==> config.mk <==
export PLATFORM = asap7
export DESIGN_NAME = module_mem_arbiter_multicycle_flat
export DESIGN_NICKNAME = d
export VERILOG_FILES = /design/src/rtl/module_mem_arbiter_multicycle_if.sv /design/src/rtl/module_mem_arbiter_multicycle.sv /design/src/flat_wrapper.sv
export SDC_FILE = /design/constraint.sdc
export NUM_CORES = 1
export LEC_CHECK = 0
export ABC_AREA = 1
export BUFFER_PORTS_ARGS = -buffer_cell BUFx4_ASAP7_75t_R
export CELL_PAD_IN_SITES_DETAIL_PLACEMENT = 1
export CELL_PAD_IN_SITES_GLOBAL_PLACEMENT = 1
export CORE_ASPECT_RATIO = 0.5
export CORE_MARGIN = 1
export CORE_UTILIZATION = 36
export CORNER = BC
export DETAILED_ROUTE_END_ITERATION = 16
export PLACE_DENSITY_LB_ADDON = 0.15
export SLEW_MARGIN = 10
export SYNTH_ARGS = -nofsm -noshare
export SYNTH_HDL_FRONTEND = slang
export SYNTH_SLANG_ARGS = --single-unit
==> constraint.sdc <==
# times in ps, capacitances in fF
create_clock -name clk_i -period 180 [get_ports clk_i]
set_input_delay 18 -clock clk_i [delete_from_list [all_inputs] [get_ports clk_i]]
set_output_delay 18 -clock clk_i [all_outputs]
set_load 1 [all_outputs]
==> src/rtl/module_mem_arbiter_multicycle_if.sv <==
// rtl/module_mem_arbiter_multicycle_if.sv - requester ports and memory-macro side of the arbiter
interface module_mem_arbiter_multicycle_if #(
    parameter int DATA_W    = 32,
    parameter int ADDR_W    = 32,
    parameter int MEM_WORDS = 1024
);
    localparam int MA_W = $clog2(MEM_WORDS);

    logic              req0_i;
    logic              req1_i;
    logic              we0_i;
    logic              we1_i;
    logic [ADDR_W-1:0] addr0_i;
    logic [ADDR_W-1:0] addr1_i;
    logic [DATA_W-1:0] wdata0_i;
    logic [DATA_W-1:0] wdata1_i;
    logic              ack0_o;
    logic              ack1_o;
    logic              err0_o;
    logic              err1_o;
    logic [DATA_W-1:0] rdata_o;
    logic              mem_en_o;
    logic              mem_we_o;
    logic [MA_W-1:0]   mem_addr_o;
    logic [DATA_W-1:0] mem_wdata_o;
    logic [DATA_W-1:0] mem_rdata_i;
    logic              busy_o;

    modport slave (
        input  req0_i, req1_i, we0_i, we1_i, addr0_i, addr1_i, wdata0_i, wdata1_i, mem_rdata_i,
        output ack0_o, ack1_o, err0_o, err1_o, rdata_o,
        output mem_en_o, mem_we_o, mem_addr_o, mem_wdata_o, busy_o
    );

    modport master (
        output req0_i, req1_i, we0_i, we1_i, addr0_i, addr1_i, wdata0_i, wdata1_i, mem_rdata_i,
        input  ack0_o, ack1_o, err0_o, err1_o, rdata_o,
        input  mem_en_o, mem_we_o, mem_addr_o, mem_wdata_o, busy_o
    );
endinterface

==> src/rtl/module_mem_arbiter_multicycle.sv <==
// rtl/module_mem_arbiter_multicycle.sv - round-robin two-master arbiter for a fixed-latency single-port memory
module module_mem_arbiter_multicycle #(
    parameter int DATA_W    = 32,
    parameter int ADDR_W    = 32,
    parameter int MEM_WORDS = 1024,
    parameter int MEM_LAT   = 1
) (
    input logic clk_i,
    input logic rst_i,
    module_mem_arbiter_multicycle_if.slave bus
);
    localparam int MA_W  = $clog2(MEM_WORDS);
    localparam int CNT_W = (MEM_LAT > 2) ? $clog2(MEM_LAT) : 1;
    localparam logic [CNT_W-1:0]  WAIT_LOAD  = CNT_W'((MEM_LAT > 1) ? (MEM_LAT - 2) : 0);
    localparam logic [ADDR_W-1:0] ADDR_LIMIT = ADDR_W'(MEM_WORDS * 4);

    localparam logic [1:0] S_IDLE  = 2'd0;
    localparam logic [1:0] S_ISSUE = 2'd1;
    localparam logic [1:0] S_WAIT  = 2'd2;
    localparam logic [1:0] S_ACK   = 2'd3;

    logic [1:0]        state;
    logic              gnt_id;
    logic              last_served;
    logic              lat_we;
    logic [ADDR_W-1:0] lat_addr;
    logic [DATA_W-1:0] lat_wdata;
    logic [CNT_W-1:0]  wait_cnt;
    logic [DATA_W-1:0] rdata_q;

    logic illegal;
    logic grant1;
    logic issue_ok;
    logic ack_read;

    assign illegal  = (lat_addr[1:0] != 2'b00) || (lat_addr >= ADDR_LIMIT);
    assign issue_ok = (state == S_ISSUE) && !illegal;
    assign ack_read = (state == S_ACK) && !lat_we && !illegal;

    // Port 1 wins when it is alone, or on a tie when port 0 was served last.
    assign grant1 = bus.req1_i && (!bus.req0_i || !last_served);

    always_ff @(posedge clk_i or negedge rst_i) begin
        if (!rst_i) begin
            state       <= S_IDLE;
            gnt_id      <= 1'b0;
            last_served <= 1'b1;
            lat_we      <= 1'b0;
            lat_addr    <= '0;
            lat_wdata   <= '0;
            wait_cnt    <= '0;
            rdata_q     <= '0;
        end else begin
            case (state)
                S_IDLE: begin
                    if (bus.req0_i || bus.req1_i) begin
                        gnt_id      <= grant1;
                        last_served <= grant1;
                        lat_we      <= grant1 ? bus.we1_i    : bus.we0_i;
                        lat_addr    <= grant1 ? bus.addr1_i  : bus.addr0_i;
                        lat_wdata   <= grant1 ? bus.wdata1_i : bus.wdata0_i;
                        state       <= S_ISSUE;
                    end
                end
                S_ISSUE: begin
                    if (illegal || (MEM_LAT == 1)) begin
                        state <= S_ACK;
                    end else begin
                        wait_cnt <= WAIT_LOAD;
                        state    <= S_WAIT;
                    end
                end
                S_WAIT: begin
                    if (wait_cnt == '0) begin
                        state <= S_ACK;
                    end else begin
                        wait_cnt <= wait_cnt - CNT_W'(1);
                    end
                end
                S_ACK: begin
                    if (ack_read) begin
                        rdata_q <= bus.mem_rdata_i;
                    end
                    state <= S_IDLE;
                end
                default: state <= S_IDLE;
            endcase
        end
    end

    // Strobes decode straight from state so an async reset drops them immediately.
    assign bus.mem_en_o    = issue_ok;
    assign bus.mem_we_o    = issue_ok && lat_we;
    assign bus.mem_addr_o  = lat_addr[MA_W+1:2];
    assign bus.mem_wdata_o = lat_wdata;

    assign bus.ack0_o = (state == S_ACK) && !gnt_id;
    assign bus.ack1_o = (state == S_ACK) && gnt_id;
    assign bus.err0_o = (state == S_ACK) && !gnt_id && illegal;
    assign bus.err1_o = (state == S_ACK) && gnt_id && illegal;

    assign bus.rdata_o = ack_read ? bus.mem_rdata_i : rdata_q;
    assign bus.busy_o  = (state != S_IDLE);
endmodule

==> src/flat_wrapper.sv <==
// flat-port wrapper written by rule: the top's interface ports become plain ports
module module_mem_arbiter_multicycle_flat 
#(
    parameter int DATA_W    = 32,
    parameter int ADDR_W    = 32,
    parameter int MEM_WORDS = 1024,
    parameter int MEM_LAT   = 1
)
  (clk_i, rst_i, bus_req0_i, bus_req1_i, bus_we0_i, bus_we1_i, bus_addr0_i, bus_addr1_i, bus_wdata0_i, bus_wdata1_i, bus_mem_rdata_i, bus_ack0_o, bus_ack1_o, bus_err0_o, bus_err1_o, bus_rdata_o, bus_mem_en_o, bus_mem_we_o, bus_mem_addr_o, bus_mem_wdata_o, bus_busy_o);
  module_mem_arbiter_multicycle_if #(.DATA_W(DATA_W), .ADDR_W(ADDR_W), .MEM_WORDS(MEM_WORDS)) bus_i ();
  input logic clk_i;
  input logic rst_i;
  input wire logic [$bits(bus_i.req0_i)-1:0] bus_req0_i;
  input wire logic [$bits(bus_i.req1_i)-1:0] bus_req1_i;
  input wire logic [$bits(bus_i.we0_i)-1:0] bus_we0_i;
  input wire logic [$bits(bus_i.we1_i)-1:0] bus_we1_i;
  input wire logic [$bits(bus_i.addr0_i)-1:0] bus_addr0_i;
  input wire logic [$bits(bus_i.addr1_i)-1:0] bus_addr1_i;
  input wire logic [$bits(bus_i.wdata0_i)-1:0] bus_wdata0_i;
  input wire logic [$bits(bus_i.wdata1_i)-1:0] bus_wdata1_i;
  input wire logic [$bits(bus_i.mem_rdata_i)-1:0] bus_mem_rdata_i;
  output wire logic [$bits(bus_i.ack0_o)-1:0] bus_ack0_o;
  output wire logic [$bits(bus_i.ack1_o)-1:0] bus_ack1_o;
  output wire logic [$bits(bus_i.err0_o)-1:0] bus_err0_o;
  output wire logic [$bits(bus_i.err1_o)-1:0] bus_err1_o;
  output wire logic [$bits(bus_i.rdata_o)-1:0] bus_rdata_o;
  output wire logic [$bits(bus_i.mem_en_o)-1:0] bus_mem_en_o;
  output wire logic [$bits(bus_i.mem_we_o)-1:0] bus_mem_we_o;
  output wire logic [$bits(bus_i.mem_addr_o)-1:0] bus_mem_addr_o;
  output wire logic [$bits(bus_i.mem_wdata_o)-1:0] bus_mem_wdata_o;
  output wire logic [$bits(bus_i.busy_o)-1:0] bus_busy_o;
  assign bus_i.req0_i = bus_req0_i;
  assign bus_i.req1_i = bus_req1_i;
  assign bus_i.we0_i = bus_we0_i;
  assign bus_i.we1_i = bus_we1_i;
  assign bus_i.addr0_i = bus_addr0_i;
  assign bus_i.addr1_i = bus_addr1_i;
  assign bus_i.wdata0_i = bus_wdata0_i;
  assign bus_i.wdata1_i = bus_wdata1_i;
  assign bus_i.mem_rdata_i = bus_mem_rdata_i;
  assign bus_ack0_o = bus_i.ack0_o;
  assign bus_ack1_o = bus_i.ack1_o;
  assign bus_err0_o = bus_i.err0_o;
  assign bus_err1_o = bus_i.err1_o;
  assign bus_rdata_o = bus_i.rdata_o;
  assign bus_mem_en_o = bus_i.mem_en_o;
  assign bus_mem_we_o = bus_i.mem_we_o;
  assign bus_mem_addr_o = bus_i.mem_addr_o;
  assign bus_mem_wdata_o = bus_i.mem_wdata_o;
  assign bus_busy_o = bus_i.busy_o;
  module_mem_arbiter_multicycle #(.DATA_W(DATA_W), .ADDR_W(ADDR_W), .MEM_WORDS(MEM_WORDS), .MEM_LAT(MEM_LAT)) u_core (.clk_i(clk_i), .rst_i(rst_i), .bus(bus_i));
endmodule
==> results.sh, run 1 <==
export IMPL_gp_congestion=0.544
export IMPL_cts_root_buf="BUFx8"
export IMPL_clk_pin_slew_worst_paths_ps=15
export IMPL_post_synth_cell_area_avg_sq_um=0.136
export IMPL_crit_arrival_ps=227
export IMPL_hold_violations=0
export IMPL_multi_input_area_sq_um=40.2
export IMPL_drt_iter0_drc=129
export IMPL_crit_fanout=10
export IMPL_cts_sinks=101
export IMPL_track_usage_pct=9.90
export IMPL_cts_buffers=9
export IMPL_cp_start_kind="flip-flop"
export IMPL_synthArstFlopShare_pct=100
export IMPL_n_antenna_cell=0
export IMPL_first_pass_iters=3
export IMPL_cts_buffer_depth=2
export IMPL_cp_end_kind="primary output"
export IMPL_switchingPower_mw=1.59
export IMPL_num_io_pins=247
export IMPL_rrSetupSlack_ps=-16
export IMPL_hold_class="primary input to flip-flop"
export IMPL_dieArea_sq_um=322
export IMPL_post_synth_main_area_contributors="DFFASRHQNx1 42%, OAI22x1 10%, INVx1 7.1%, NOR2x1 6.9%, AO21x1 6.6%"
export IMPL_hold_ws_ps=2.60
export IMPL_yosys_register_bits=101
export IMPL_core_rowCount=41
export IMPL_die_width_microns=24.4
export IMPL_syn_to_final_growth_pct=54.9
export IMPL_drive_above_1_share_pct=42.7
export IMPL_rsz0062_at_grt="yes"
export IMPL_worstSetupPathType="flip-flop to primary output"
export IMPL_drc_errors=0
export IMPL_synth_top_area_share_pct=42.3
export IMPL_ant_nets=0
export IMPL_synth_most_common_cell="INVx1"
export IMPL_min_to="u_core.lat_addr[29]$_DFFE_PN0P_"
export IMPL_min_period_ps=245
export IMPL_crit_required_ps=162
export IMPL_yosysWarnings=1
export IMPL_finalCritPeriodShare_pct=136
export IMPL_grt_max_degree=43
export IMPL_p_seq_share_pct=33.1
export IMPL_p_sw_share_pct=35.2
export IMPL_num_vias=7738
export IMPL_setup_viol=66
export IMPL_max_slew_worst_pin_slew_ps=113
export IMPL_clk_latency_ps=43
export IMPL_start_util_pct=36.5
export IMPL_finalClockSkew_ps=2.57
export IMPL_routedWlPerCell_microns=2.00
export IMPL_vias_per_cell=6.05
export IMPL_syn_instance_count=666
export IMPL_cap_violations=0
export IMPL_cts_tree="done"
export IMPL_coreArea_sq_um=247
export IMPL_p_clk_share_pct=16.9
export IMPL_r2r_end="u_core.rdata_q[8]$_DFFE_PN0P_"
export IMPL_status="finished with violations"
export IMPL_finalMaxSlewViolations=0
export IMPL_yosys_area_top_type="DFFASRHQNx1"
export IMPL_syn_area_sq_um=90.4
export IMPL_synth_commonest_cells="146 x INVx1, 101 x DFFASRHQNx1, 71 x NOR2x1"
export IMPL_grt_ovfl_total=0
export IMPL_hp_start="bus_addr0_i[29]"
export IMPL_worst_slack_ps=-64.8
export IMPL_synth_ff_type="DFFASRHQNx1"
export IMPL_p_per_area_nw_per_um2=32200
export IMPL_utilization_pct=56.6
export IMPL_r2r_start="u_core.lat_addr[31]$_DFFE_PN0P_"
export IMPL_finalNetCount=1357
export IMPL_violations="negative setup slack"
export IMPL_synth_yosys_seq_area_share_pct=42.3
export IMPL_io_buffers=246
export IMPL_finalSetupTns_ps=-2560
export IMPL_ir_drop_v=0.0103
export IMPL_fill_cells=1862
export IMPL_die_y_microns=13.2
export IMPL_htree_levels=3
export IMPL_synth_cell_types=25
export IMPL_relSlewSlack_pct=64.8
export IMPL_dp_hpwl_microns=1890
export IMPL_fmax_mhz=4090
export IMPL_grt_pass1_wl_microns=4040
export IMPL_p_leak_nw=86.7
export IMPL_hold_depth=4
export IMPL_regArea_sq_um=38.3
export IMPL_worst_r2r_cell_count=9
export IMPL_intPower_mw=2.93
export IMPL_drt_wl_total_microns=2560
export IMPL_pwr_share_comb_pct=50.0
export IMPL_grt_pass1_vias=8171
-- worst max-delay path by stage --
stage | startpoint | endpoint | slack (ps) | cells past startpoint
6_report | u_core.lat_addr[31]$_DFFE_PN0P_ | bus_rdata_o[20] | -65 | 9
5_1_grt | u_core.lat_addr[31]$_DFFE_PN0P_ | bus_rdata_o[20] | -77 | 9
4_1_cts | u_core.lat_addr[31]$_DFFE_PN0P_ | bus_rdata_o[20] | -66 | 9
3_5_place_dp | u_core.lat_addr[25]$_DFFE_PN0P_ | bus_rdata_o[20] | -23 | 9
3_3_place_gp | u_core.lat_addr[25]$_DFFE_PN0P_ | bus_rdata_o[12] | -19 | 9
2_1_floorplan | u_core.lat_addr[25]$_DFFE_PN0P_ | bus_rdata_o[10] | -4 | 8
-- flip-flops by register name (all words and copies together), names as in the netlist --
name,cells
u_core.lat_addr,32
u_core.bus.mem_wdata_o,32
u_core.gnt_id,1
u_core.state,2
u_core.last_served,1
u_core.lat_we,1
u_core.rdata_q,32
-- kinds of logic (layout without fill, tap and decap cells) --
group / Yosys count / in the layout / synth area share (%)
AO/OA/AOI/OAI: 166 / 166 / 21.3
XOR/XNOR: 1 / 1 / 0.177
buffers and inverters: 201 / 631 / 13.4
flip-flops: 101 / 101 / 42.3
other: 1 / 101 / 0.0484
AND/OR/NAND/NOR: 196 / 196 / 22.7
-- metrics by stage --
stage	area, sq um	cells	setup slack, ps	power [mW]
6_report	140	1278	-64.8	4.51
5_1_grt	140	1278	-77.1	4.67
3_5_place_dp	129	1165	-23.0	3.69
3_3_place_gp	129	1165	-19.0	3.68
4_1_cts	139	1269	-66.5	4.51
2_1_floorplan	95.0	766	-4.02	2.90
-- what timing repair did --
| action | in CTS | in global routing |
|---|---|---|
| gates resized for setup | 33 | 10 |
| hold endpoints to repair | 103 | 9 |
| pin swaps | 6 | 7 |
| endpoints found under the setup margin | 67 | 120 |
| setup buffers | 4 | 3 |
| hold buffers | 85 | 9 |
-- final cells by class --
class,count,share of cell area (%)
repair buffers,466,32.1
multi-input cells,363,28.7
flip-flops and latches,101,27.3
inverters,149,4.75
tie cells,101,3.15
clock buffers,16,2.21
well taps,82,1.71
-- power by group through the flow --
stage | logic, mW | clock network, mW | registers, mW
6_report | 2.26 | 0.763 | 1.49
5_1_grt | 2.36 | 0.799 | 1.51
4_1_cts | 2.24 | 0.773 | 1.49
3_5_place_dp | 2.19 | 0 | 1.51
3_3_place_gp | 2.17 | 0 | 1.50
2_1_floorplan | 1.39 | 0 | 1.51
-- cell usage in the layout, fill, tap and decap left out, drive strengths merged --
master and instances:
BUF 482, INV 149, DFFASRHQN 101, TIEHI 101, NAND2 79, NOR2 75
AO21 68, OAI22 65, OAI21 32, NAND3 32, AND2 6, AND3 2
NOR3 1, OR2 1, XOR2 1, OA21 1
-- worst max-delay path: stages (launching register included) --
cell and delay (ps):
DFFASRHQNx1 50, NAND2x2 15, NOR2x2 11, NAND2x2 14
NOR2x2 13, NAND2x2 16, BUFx6f 21, OAI21x1 12
NAND2x1 12, BUFx4f 14
-- routing by layer --
metal	up-vias	wire length, microns	global-route usage (%)	share of wire, %
M7	-	0	0	0
M6	0	0	0	0
M5	0	187	4.65	7.3
M4	188	209	4.18	8.2
M3	395	1280	20.5	50
M2	4142	882	19.3	34
M1	3013	-	-	-
(Power assumes the default switching activity.)
==> inputs of run 2 (changes only) <==
==> constraint.sdc (replaced) <==
# times in ps, capacitances in fF
create_clock -name clk_i -period 180 [get_ports clk_i]
set_input_delay 18 -clock clk_i [delete_from_list [all_inputs] [get_ports clk_i]]
set_output_delay 18 -clock clk_i [all_outputs]
set_load 2 [all_outputs]
==> run 2 against run 1 <==
Against the previous run: the flow still finishes with violations (negative setup slack); hold slack got worse by 0.42 ps; final area rose by 0.59%; setup slack got worse by 3.0 ps; global-route usage barely moved; largest cell class unchanged.
==> results.sh, run 2 (synthesis gave the netlist of run 1 again) <==
export IMPL_status="finished with violations"
export IMPL_violations="negative setup slack"
export IMPL_grt_max_degree=53
export IMPL_hp_start="bus_addr0_i[4]"
export IMPL_cts_root_buf="BUFx8"
export IMPL_ant_nets=0
export IMPL_cts_buffers=9
export IMPL_finalMaxSlewViolations=0
export IMPL_die_y_microns=13.2
export IMPL_worstSetupPathType="flip-flop to primary output"
export IMPL_m4_length_microns=203
export IMPL_syn_to_final_growth_pct=55.8
export IMPL_cp_start_kind="flip-flop"
export IMPL_n_antenna_cell=0
export IMPL_grt_pass1_wl_microns=4040
export IMPL_p_sw_share_pct=37.1
export IMPL_pre_cts_ws_ps=-22.6
export IMPL_grt_ovfl_total=0
export IMPL_r2r_start="u_core.lat_addr[1]$_DFFE_PN0P_"
export IMPL_cts_tree="done"
export IMPL_drive_above_1_share_pct=43.2
export IMPL_drt_wl_total_microns=2580
export IMPL_hold_class="primary input to flip-flop"
export IMPL_p_clk_share_pct=14.0
export IMPL_intPower_mw=2.82
export IMPL_p_total_mw=4.48
export IMPL_vias_per_cell=6.06
export IMPL_p_seq_share_pct=33.3
export IMPL_p_leak_nw=87.9
export IMPL_dieArea_sq_um=322
export IMPL_mostFrequentLayoutCells="222 x BUFx4, 146 x INVx1, 111 x BUFx3"
export IMPL_relSlewSlack_pct=75.9
export IMPL_final_common_cell="BUFx4"
export IMPL_crit_arrival_ps=230
export IMPL_finalNetCount=1368
export IMPL_worst_slack_ps=-67.8
export IMPL_finalCritPeriodShare_pct=138
export IMPL_die_width_microns=24.4
export IMPL_switchingPower_mw=1.66
export IMPL_crit_fanout=9
export IMPL_first_pass_iters=4
export IMPL_postPlaceCellArea_sq_um=130
export IMPL_cts_sinks=101
export IMPL_rsz0062_at_grt="yes"
export IMPL_pwr_share_comb_pct=52.7
export IMPL_setup_viol=68
export IMPL_cap_violations=0
export IMPL_io_buffers=246
export IMPL_cts_buffer_depth=2
export IMPL_wl_m3_microns=1280
export IMPL_core_rowCount=41
export IMPL_num_vias=7812
export IMPL_dp_hpwl_microns=1890
export IMPL_routedWlPerCell_microns=2.00
export IMPL_drc_errors=0
export IMPL_fmax_mhz=4030
export IMPL_cp_end_kind="primary output"
export IMPL_m2_length_microns=907
export IMPL_fin_area_sq_um=141
export IMPL_htree_levels=3
export IMPL_max_slew_worst_pin_slew_ps=77.3
export IMPL_critPathLaunch="u_core.lat_addr[24]$_DFFE_PN0P_"
export IMPL_p_per_area_nw_per_um2=31800
export IMPL_coreArea_sq_um=247
export IMPL_finalSetupTns_ps=-2650
export IMPL_grt_pass1_vias=8003
export IMPL_track_usage_pct=9.90
export IMPL_clk_latency_ps=43
export IMPL_crit_required_ps=162
export IMPL_gp_congestion=0.542
export IMPL_ir_drop_v=0.00904
export IMPL_drt_iter0_drc=131
export IMPL_start_util_pct=36.5
export IMPL_min_period_ps=248
export IMPL_hold_violations=0
export IMPL_finalClockSkew_ps=2.88
export IMPL_num_io_pins=247
export IMPL_clk_pin_slew_worst_paths_ps=15
run 2: cell count changes in the layout (fill, tap and decap cells not counted), sizes merged:
cell | before | now
BUF | 482 | 491
INV | 149 | 151
run 2: metrics by stage:
step	utilization, %	std cells	hold slack, ps
floorplan	-	766	-7.79
global placement	52.4	1169	25.3
detailed placement	52.4	1169	26.1
CTS	56.4	1281	0.00359
global route	56.9	1289	0.213
finish	56.9	1289	2.18
run 2: layer usage:
| layer | track usage [%] | part of all wire (%) |
|---|---|---|
| M4 | 3.89 | 7.9 |
| M3 | 20.5 | 50 |
| M6 | 0 | 0 |
| M2 | 19.6 | 35 |
| M5 | 4.65 | 7.2 |
| M7 | 0 | 0 |
run 2: power by group through the flow:
stage	Combinational (mW)	Clock, mW	Sequential, mW
CTS	2.33	0.645	1.49
detailed placement	2.25	0	1.50
global placement	2.24	0	1.51
finish	2.36	0.630	1.49
global route	2.46	0.667	1.51
floorplan	1.46	0	1.51
run 2: area by class of cell:
type | count | area [sq um]
tie | 101 | 4.42
tap | 82 | 2.39
sequential | 101 | 38.3
fill | 1837 | 107
clock inverter | 2 | 0.175
clock buffer | 14 | 2.26
timing repair buffer | 477 | 46.5
inverter | 149 | 6.65
multi-input combinational | 363 | 40.2
run 2: worst max-delay path: stages (launching register included):
cell         delay [ps]
DFFASRHQNx1          49
NAND2x2              13
NOR2x1               13
NAND2x2              15
NOR3x2               24
BUFx3                28
NAND3x1              15
NAND2x1               9
BUFx4f               15
run 2: what timing repair did:
item	in CTS	in global routing
setup buffers	4	7
hold buffers	93	0
gates resized for setup	19	17
pin swaps	9	5
hold endpoints to repair	86	0
cloned	0	3
setup endpoints to repair	86	89
run 2: path summary, 6_finish.rpt:
path	end	slack, ps	cells after the start
max in group asynchronous	u_core.last_served$_DFFE_PN1P_	120	3
setup reg to reg	u_core.rdata_q[9]$_DFFE_PN0P_	-16	10
setup / recovery	bus_rdata_o[9]	-68	8
hold / removal	u_core.lat_addr[4]$_DFFE_PN0P_	2	4
min in group asynchronous	u_core.lat_addr[17]$_DFFE_PN0P_	6	3
hold reg to reg	u_core.bus.mem_wdata_o[2]$_DFFE_PN0P_	39	1
==> inputs of run 3 (changes only) <==
--- a/config.mk
+++ b/config.mk
@@ -14,7 +14,9 @@
 export CORE_UTILIZATION = 36
 export CORNER = BC
 export DETAILED_ROUTE_END_ITERATION = 16
-export PLACE_DENSITY_LB_ADDON = 0.15
+export GPL_TIMING_DRIVEN = 0
+export PLACE_DENSITY = 0.75
+export SETUP_SLACK_MARGIN = 20.0
 export SLEW_MARGIN = 10
 export SYNTH_ARGS = -nofsm -noshare
 export SYNTH_HDL_FRONTEND = slang
==> run 3 against run 2 <==
Against the previous run: the run ends with negative hold slack, max-slew violations, negative setup slack unresolved; hold slack worse by 4.2 ps; utilization increased by 2.9 points; first-iteration DRC count down 6.1%; clock power up 13%; critical path type unchanged; setup slack worse by 9.8 ps.
==> results.sh, run 3 (synthesis gave the netlist of run 1 again) <==
export IMPL_status="finished with violations"
export IMPL_violations="negative hold slack, max-slew violations, negative setup slack"
export IMPL_io_buffers=246
export IMPL_drc_errors=0
export IMPL_htree_levels=3
export IMPL_drt_wl_total_microns=2800
export IMPL_dieArea_sq_um=322
export IMPL_relSlewSlack_pct=-1.30
export IMPL_worst_slack_ps=-77.7
export IMPL_num_io_pins=247
export IMPL_cap_violations=0
export IMPL_fin_area_sq_um=148
export IMPL_finalSetupTns_ps=-3667
export IMPL_p_total_mw=5.05
export IMPL_drive_above_1_share_pct=44.7
export IMPL_grt_pass1_vias=8181
export IMPL_dp_cells=1094
export IMPL_r2r_end="u_core.rdata_q[19]$_DFFE_PN0P_"
export IMPL_fmax_mhz=3880
export IMPL_rrSetupSlack_ps=-32
export IMPL_hold_ws_ps=-1.98
export IMPL_die_width_microns=24.4
export IMPL_drt_iter0_drc=123
export IMPL_track_usage_pct=10.3
export IMPL_p_leak_nw=96.9
export IMPL_die_y_microns=13.2
export IMPL_vias_per_cell=6.11
export IMPL_cts_root_buf="BUFx8"
export IMPL_pre_cts_ws_ps=-34.1
export IMPL_hold_violations=1
export IMPL_finalMaxSlewViolations=16
export IMPL_postPlaceCellArea_sq_um=124
export IMPL_clk_latency_ps=43
export IMPL_first_pass_iters=3
export IMPL_grt_max_degree=102
export IMPL_final_common_cell="BUFx4"
export IMPL_cp_start_kind="flip-flop"
export IMPL_cp_end_kind="primary output"
export IMPL_crit_arrival_ps=240
export IMPL_finalClockSkew_ps=2.69
export IMPL_rsz0062_at_grt="yes"
export IMPL_finalNetCount=1390
export IMPL_grt_pass1_wl_microns=4170
export IMPL_utilization_pct=59.8
export IMPL_cts_sinks=101
export IMPL_cts_tree="done"
export IMPL_setup_viol=135
export IMPL_finalCritPeriodShare_pct=143
export IMPL_min_period_ps=258
export IMPL_layout_cells_non_filler=1311
export IMPL_mostFrequentLayoutCells="212 x BUFx4, 146 x INVx1, 145 x BUFx2"
export IMPL_core_rowCount=41
export IMPL_ant_nets=0
export IMPL_ir_drop_v=0.00960
export IMPL_p_per_area_nw_per_um2=34100
export IMPL_crit_required_ps=162
export IMPL_syn_to_final_growth_pct=63.7
export IMPL_worst_r2r_cell_count=11
export IMPL_routedWlPerCell_microns=2.14
export IMPL_coreArea_sq_um=247
export IMPL_r2r_start="u_core.lat_addr[15]$_DFFE_PN0P_"
export IMPL_num_vias=8009
export IMPL_crit_fanout=10
export IMPL_hold_class="primary input to async pin"
export IMPL_fill_cells=1839
export IMPL_gp_congestion=0.546
export IMPL_cts_buffers=9
export IMPL_dp_hpwl_microns=1860
export IMPL_cts_buffer_depth=2
export IMPL_n_antenna_cell=0
export IMPL_clk_pin_slew_worst_paths_ps=15
export IMPL_max_slew_worst_pin_slew_ps=324
export IMPL_worstSetupPathType="flip-flop to primary output"
export IMPL_grt_ovfl_total=0
export IMPL_start_util_pct=36.5
-- run 3: cell count changes in the layout (fill, tap and decap cells not counted), moves of 5 or more --
cell,previous run,this run
BUFx12f,1,31
BUFx2,96,145
BUFx4,222,212
NAND3x1,32,27
NAND3x2,0,5
BUFx3,111,56
-- run 3: report_power, final --
group / switching (mW) / leakage [nW] / internal [mW]
clock network: 0.296 / 2.56 / 0.415
logic: 1.25 / 82.2 / 1.58
registers: 0.252 / 12.2 / 1.25
-- run 3: layer usage --
metal,wire length [microns],GRT usage [%],up-vias
M6,0,0,0
M3,1440,21.3,466
M1,-,-,3075
M4,198,3.49,229
M5,240,6.07,2
M2,921,20.1,4237
M7,0,0,-
-- run 3: repair_timing --
action	4_1_cts	5_1_grt
setup buffers	40	21
setup endpoints to repair	138	138
hold buffers	108	19
gates cloned	12	1
pin swaps	36	48
hold endpoints to repair	97	22
resized for setup	87	35
-- run 3: final cells by class --
type | count | area [sq um] | area share (%)
Timing Repair Buffer | 447 | 44.5 | 30.1
Buffer | 52 | 7.90 | 5.34
Clock buffer | 15 | 2.80 | 1.89
Multi-Input combinational cell | 363 | 40.9 | 27.6
Sequential cell | 101 | 38.3 | 25.9
Clock inverter | 1 | 0.0729 | 0.0493
Tie cell | 101 | 4.42 | 2.98
Inverter | 149 | 6.71 | 4.53
Tap cell | 82 | 2.39 | 1.62
-- run 3: worst max-delay path by stage --
stage | start | endpoint | depth (start not counted)
2_1_floorplan | u_core.lat_addr[24]$_DFFE_PN0P_ | bus_rdata_o[10] | 8
3_3_place_gp | u_core.lat_addr[17]$_DFFE_PN0P_ | bus_rdata_o[19] | 9
3_5_place_dp | u_core.lat_addr[17]$_DFFE_PN0P_ | bus_rdata_o[30] | 9
4_1_cts | u_core.lat_addr[19]$_DFFE_PN0P_ | bus_rdata_o[1] | 10
5_1_grt | u_core.lat_addr[26]$_DFFE_PN0P_ | bus_rdata_o[3] | 9
6_report | u_core.lat_addr[26]$_DFFE_PN0P_ | bus_rdata_o[10] | 9
-- run 3: worst max-delay path, cell delays in order (launching register included) --
cell and delay [ps]:
DFFASRHQNx1 46, NAND2x1 16, NOR2x1 15, NAND2x2 15, BUFx6f 15, NOR3x2 14
BUFx6f 23, NAND3x1 18, NAND2x1 8, BUFx4 20
